===== config.mk =====
export PLATFORM = asap7
export DESIGN_NAME = jpeg_dec_coef_serializer
export DESIGN_NICKNAME = d
export VERILOG_FILES = /design/src/rtl/jpeg_dec_pkg.sv /design/src/rtl/jpeg_dec_out_reg.sv /design/src/rtl/jpeg_dec_coef_serializer.sv
export SDC_FILE = /design/constraint.sdc
export NUM_CORES = 1
export LEC_CHECK = 0
export ABC_AREA = 1
export BUFFER_PORTS_ARGS = -buffer_cell BUFx2_ASAP7_75t_R
export CORE_MARGIN = 1.5
export CORE_UTILIZATION = 47
export CORNER = BC
export CTS_CLUSTER_SIZE = 20
export DETAILED_ROUTE_END_ITERATION = 8
export PLACE_DENSITY = 0.79
export SYNTH_ARGS = -nofsm -noshare
export SYNTH_HDL_FRONTEND = slang
export SYNTH_HIERARCHICAL = 1
export SYNTH_MINIMUM_KEEP_SIZE = 0
export SYNTH_SLANG_ARGS = --single-unit

===== constraint.sdc =====
# times in ps, capacitances in fF
create_clock -name clock -period 320 [get_ports clock]
set_input_delay 32 -clock clock [delete_from_list [all_inputs] [get_ports clock]]
set_output_delay 32 -clock clock [all_outputs]
set_load 0.5 [all_outputs]

===== src/rtl/jpeg_dec_pkg.sv =====
// Shared definitions for the JPEG decode page output path: token layout and
// sequencer state encoding.
package jpeg_dec_pkg;

    localparam int unsigned CHAN_W   = 3;
    localparam int unsigned COEF_W   = 9;

    // Tagged token layout: {chan[CHAN_W-1:0], coef[COEF_W-1:0]}
    localparam int unsigned COEF_LSB = 0;
    localparam int unsigned CHAN_LSB = COEF_W;

    typedef enum logic [1:0] {
        RUN     = 2'd0,
        COLLECT = 2'd1,
        EMIT    = 2'd2
    } decState_e;

endpackage


===== src/rtl/jpeg_dec_out_reg.sv =====
// Single-entry pipelined output register with valid/back-pressure handshake;
// loads and unloads in the same cycle so a full-rate stream has no bubbles.
module jpeg_dec_out_reg #(
    parameter int unsigned W = 12
) (
    input  logic         clock,
    input  logic         reset,
    input  logic         load,
    input  logic [W-1:0] loadD,
    input  logic         loadE,
    output logic         canLoad,
    output logic [W-1:0] outD,
    output logic         outE,
    output logic         outV,
    input  logic         outB
);

    assign canLoad = !outV || !outB;

    always_ff @(posedge clock) begin
        if (reset) begin
            outV <= 1'b0;
            outE <= 1'b0;
            outD <= '0;
        end else if (canLoad) begin
            outV <= load;
            if (load) begin
                outD <= loadD;
                outE <= loadE;
            end
        end
    end

endmodule


===== src/rtl/jpeg_dec_coef_serializer.sv =====
// Round-robin merge of the eight coefficient channels into one tagged stream,
// with row/block tracking and end-of-stream alignment across channels.
module jpeg_dec_coef_serializer
    import jpeg_dec_pkg::*;
#(
    parameter int unsigned NCH  = 8,
    parameter int unsigned DW   = COEF_W,
    parameter int unsigned ROWS = 8
) (
    input  logic                  clock,
    input  logic                  reset,
    input  logic [NCH*DW-1:0]     in_d,
    input  logic [NCH-1:0]        in_e,
    input  logic [NCH-1:0]        in_v,
    output logic [NCH-1:0]        in_b,
    output logic [DW+CHAN_W-1:0]  out_d,
    output logic                  out_e,
    output logic                  out_v,
    input  logic                  out_b,
    output logic                  blk_done,
    output logic                  err_eos
);

    localparam int unsigned ROW_W = $clog2(ROWS);

    decState_e            state, stateNext;
    logic [CHAN_W-1:0]    ptr, ptrNext;
    logic [ROW_W-1:0]     row, rowNext;
    logic                 canLoad, portOpen, accept;
    logic                 load, loadE, blkPulse, errSet;
    logic [DW+CHAN_W-1:0] loadD;
    logic [DW-1:0]        curD;
    logic                 curE;

    // Only the channel under the pointer is ever offered a slot; in_b never looks at in_v.
    assign portOpen = !reset && canLoad && (state != EMIT);
    assign accept   = portOpen && in_v[ptr];
    assign curD     = in_d[int'(ptr)*DW +: DW];
    assign curE     = in_e[ptr];

    always_comb begin
        for (int unsigned i = 0; i < NCH; i++) begin
            in_b[i] = !(portOpen && (CHAN_W'(i) == ptr));
        end
    end

    always_ff @(posedge clock) begin
        if (reset) begin
            state   <= RUN;
            ptr     <= '0;
            row     <= '0;
            err_eos <= 1'b0;
        end else begin
            state <= stateNext;
            ptr   <= ptrNext;
            row   <= rowNext;
            if (errSet) begin
                err_eos <= 1'b1;
            end
        end
    end

    always_comb begin
        stateNext = state;
        ptrNext   = ptr;
        rowNext   = row;
        load      = 1'b0;
        loadE     = 1'b0;
        loadD     = '0;
        blkPulse  = 1'b0;
        errSet    = 1'b0;
        loadD[CHAN_LSB +: CHAN_W] = ptr;
        loadD[COEF_LSB +: DW]     = curD;

        unique case (state)
            RUN: begin
                if (accept) begin
                    ptrNext = ptr + 1'b1;
                    if (!curE) begin
                        load = 1'b1;
                        if (ptr == CHAN_W'(NCH - 1)) begin
                            if (row == ROW_W'(ROWS - 1)) begin
                                rowNext  = '0;
                                blkPulse = 1'b1;
                            end else begin
                                rowNext = row + 1'b1;
                            end
                        end
                    end else if (ptr == '0) begin
                        stateNext = COLLECT;
                        errSet    = (row != '0);
                    end else begin
                        errSet = 1'b1;
                    end
                end
            end
            COLLECT: begin
                if (accept) begin
                    ptrNext = ptr + 1'b1;
                    errSet  = !curE;
                    if (ptr == CHAN_W'(NCH - 1)) begin
                        stateNext = EMIT;
                    end
                end
            end
            EMIT: begin
                if (canLoad) begin
                    load      = 1'b1;
                    loadE     = 1'b1;
                    loadD     = '0;
                    stateNext = RUN;
                    ptrNext   = '0;
                    rowNext   = '0;
                end
            end
            default: stateNext = RUN;
        endcase
    end

    assign blk_done = !reset && blkPulse;

    jpeg_dec_out_reg #(
        .W (DW + CHAN_W)
    ) uOutReg (
        .clock   (clock),
        .reset   (reset),
        .load    (load),
        .loadD   (loadD),
        .loadE   (loadE),
        .canLoad (canLoad),
        .outD    (out_d),
        .outE    (out_e),
        .outV    (out_v),
        .outB    (out_b)
    );

endmodule

==> flow_metrics.py <==
metrics = {
    "run_status": {
        "run_status": "finished, final reports clean",
    },
    "critical_path": {
        "worst-path-buf-inv": 4,
        "cpLargestDelayFamily": "buffers and inverters",
        "critical-path-max-stage-delay_ps": 68,
        "critical_path_arrival_ps": 275,
        "rrSetupSlack_ps": 37,
        "critical_path.startpoint_type": "register",
        "crit_path_most_repeated_cell": "BUFx3_ASAP7_75t_R",
        "cpMaxStageDelayCell": "DFFHQNx1_ASAP7_75t_R",
        "largest_fanout_of_any_net_on_the_critical_path": 25,
        "critPathRequiredTime_ps": 288,
        "setup.worst_path.class": "reg2out",
        "path_cells": "BUFx3 > NOR2x2 > BUFx3 > INVx1 > OAI22x1 > OAI21x1 > NAND2x2 > AND3x1 > BUFx2",
        "setup.worst_path.end_class": "output pin",
    },
    "drt": {
        "wl_m2_microns": 322,
        "final_antenna_net_count": 0,
        "drtIter0Drc": 50,
        "drt_first_pass_iters": 4,
        "m4WireLength_microns": 114,
        "dr_wl_m3_microns": 370,
        "drt-vias-per-instance": 6.37,
        "detail_route.wirelength_microns": 886,
        "avgRoutedWirePerCell_microns": 1.87,
        "routed-via-count": 3025,
        "post-route-drc-count": 0,
    },
    "floorplanning": {
        "design.portCount": 115,
        "dieWidth_microns": 11.7,
        "die-height_microns": 11.7,
        "die_area_sq_um": 136,
        "start_util_pct": 48.8,
        "core-area_sq_um": 72.3,
        "num_rows": 31,
    },
    "yosys": {
        "asr_flop_ratio_synth_pct": 0,
        "synth.yosys.seq_area_share_pct": 19.0,
        "synth_flop_cell": "DFFHQNx1_ASAP7_75t_R",
        "yosysTopAreaCellShare_pct": 19.0,
        "yosys-top-cells-area": "DFFHQNx1_ASAP7_75t_R 19%, AO22x1_ASAP7_75t_R 10%, OAI21x1_ASAP7_75t_R 8.9%",
        "synth-warning-count": 33,
        "syn-cell-area_sq_um": 35.3,
        "synth_cells": 300,
        "synth.cells.most_frequent": "38 x INVx1_ASAP7_75t_R, 29 x NAND2x1_ASAP7_75t_R, 27 x AO22x1_ASAP7_75t_R, 27 x OAI21x1_ASAP7_75t_R, 24 x NOR2x1_ASAP7_75t_R",
        "synth.ff_latch_count": 23,
        "yosys.area.top_type": "DFFHQNx1_ASAP7_75t_R",
        "avgSynthCellArea_sq_um": 0.118,
        "synth_nets": 391,
        "synth.most_common_cell": "INVx1_ASAP7_75t_R",
        "synthDistinctLibCells": 30,
    },
    "clocking": {
        "postCtsResizedCells": 0,
        "clock_path_buffers": 2,
        "postCtsSetupBuffers": 0,
        "clockRootBuffer": "BUFx2_ASAP7_75t_R",
        "clock_net_sink_count": 23,
        "cts_made_buffers": 3,
        "cts.reportedPaths.clkPinSlew_ps": 30,
        "cts_hold_repair.buffers": 0,
        "cts_tree": "done",
        "insertion_delay_ps": 36,
        "h-tree-depth": 1,
    },
    "timing": {
        "timing_worst_slew_pin_value_ps": 73.0,
        "setup_slack_ps": 12.6,
        "layout_worst_path_cycle_share_pct": 96.1,
        "rsz0062_at_grt": "no",
        "slew_headroom_pct": 77.2,
        "finalSetupViolations": 0,
        "setup_tns_ps": 0,
        "time_the_final_worst_path_needs_with_i_o_delays_and_setup_ps": 307,
        "max_freq_ghz": 3.25,
        "drv_slew": 0,
        "maximum_clock_skew_at_final_layout_ps": 2.80,
        "number_of_hold_violations_in_the_final_report": 0,
    },
    "power": {
        "p_leak_nw": 28.2,
        "p_per_area_mw_per_mm2": 8420,
        "peakVddDrop_v": 0.00192,
    },
    "grt": {
        "track_usage_pct": 7.89,
        "globalRoute.totalOverflow": 0,
        "grt_pass1_wl_mm": 1.42,
        "vias_in_the_first_global_route": 3018,
        "grt_start_max_net_pins": 26,
    },
    "layout": {
        "filler_cell_count": 424,
        "inserted_diodes": 0,
        "multi_input_comb_area_sq_um": 24.7,
        "share_of_final_layout_standard_cells_stronger_than_drive_strength_1_pct": 47.0,
        "flow.area_growth_from_synthesis_pct": 28.1,
        "final-seq-area_sq_um": 6.71,
        "num-nets-final": 505,
    },
    "worst_hold_path": {
        "min_delay_worst_type": "in2reg",
    },
    "place": {
        "hpwl_microns": 765,
        "number_of_buffers_added_on_ports": 114,
        "finalWeightedCongestion": 0.562,
        "placement_stage_worst_setup_slack_ps": 40.5,
    },
    "run": {
        "max_cap_viols": 0,
    },
}
## report_power, final
part | internal (W) | switching [W]
registers | 0.000123 | 0.00000981
logic | 0.0000923 | 0.0000873
clock network | 0.0000341 | 0.0000348
total | 0.000249 | 0.000132
## layout by cell type, fill, tap and decap left out
cell type	instances
NAND2x1_ASAP7_75t_R	29
INVx2_ASAP7_75t_R	4
AO221x1_ASAP7_75t_R	9
BUFx12_ASAP7_75t_R	1
BUFx3_ASAP7_75t_R	11
AOI21x1_ASAP7_75t_R	16
NOR2x2_ASAP7_75t_R	14
OA21x2_ASAP7_75t_R	10
AO21x1_ASAP7_75t_R	5
INVx6_ASAP7_75t_R	1
NAND2x2_ASAP7_75t_R	3
AOI22x1_ASAP7_75t_R	5
OAI21x1_ASAP7_75t_R	27
DFFHQNx1_ASAP7_75t_R	23
NAND3x2_ASAP7_75t_R	2
INVx1_ASAP7_75t_R	38
AO22x1_ASAP7_75t_R	27
BUFx2_ASAP7_75t_R	117
AO21x2_ASAP7_75t_R	9
AND2x2_ASAP7_75t_R	12
NAND3x1_ASAP7_75t_R	6
INVx3_ASAP7_75t_R	3
INVx4_ASAP7_75t_R	1
NOR2x1_ASAP7_75t_R	24
AND3x1_ASAP7_75t_R	5
AND2x4_ASAP7_75t_R	6
AND4x1_ASAP7_75t_R	1
OAI22x1_ASAP7_75t_R	4
## cells by family after synthesis
kind of cell,Yosys count,share of synthesized area (%)
AND/OR/NAND/NOR,102,31.5
AO/OA/AOI/OAI,112,38.4
flip-flops,23,19.0
buffers and inverters,63,11.1
## metrics by stage
| step | power [W] | hold slack [ps] | util (%) | cells | cell area (sq um) |
|---|---|---|---|---|---|
| floorplan | 0.000273 | 26.7 | - | 300 | 35.3 |
| global placement | 0.000314 | 36.1 | 61.9 | 471 | 44.8 |
| detailed placement | 0.000317 | 36.5 | 61.9 | 471 | 44.8 |
| CTS | 0.000381 | 11.9 | 62.6 | 475 | 45.2 |
| global route | 0.000392 | 12.5 | 62.6 | 475 | 45.2 |
| finish | 0.000381 | 11.5 | 62.6 | 475 | 45.2 |
## metal layers
layer	global-route usage (%)	vias up	share of wire [%]
M7	0	-	0
M6	0	0	0
M5	4.24	0	8.8
M4	3.61	60	13
M3	14.2	215	42
M2	16.8	1509	36
M1	-	1241	-
## flip-flops by register name, indices dropped and copies added, names as in the netlist
signal and count:
uOutReg/outV 1, uOutReg/outD 12, row 3, state 2, uOutReg/outE 1, err_eos 1, ptr 3
## worst paths after layout
kind	startpoint	end	cells past startpoint
max	ptr[1]$_SDFFE_PP0P_	blk_done	9
min	reset	err_eos$_SDFFE_PP0P_	2
max reg2reg	uOutReg/outV$_SDFFE_PP0P_	uOutReg/outD[11]$_SDFFE_PP0P_	13
min reg2reg	err_eos$_SDFFE_PP0P_	err_eos$_SDFFE_PP0P_	1
## cell type report
class                           count  share of cell area [%]
Multi-Input combinational cell    214                    54.6
Timing Repair Buffer              125                    20.5
Sequential cell                    23                    14.8
Inverter                           47                    5.12
Tap cell                           62                    4.00
Clock buffer                        4                   0.999
Power figures use the tool's default switching activity.
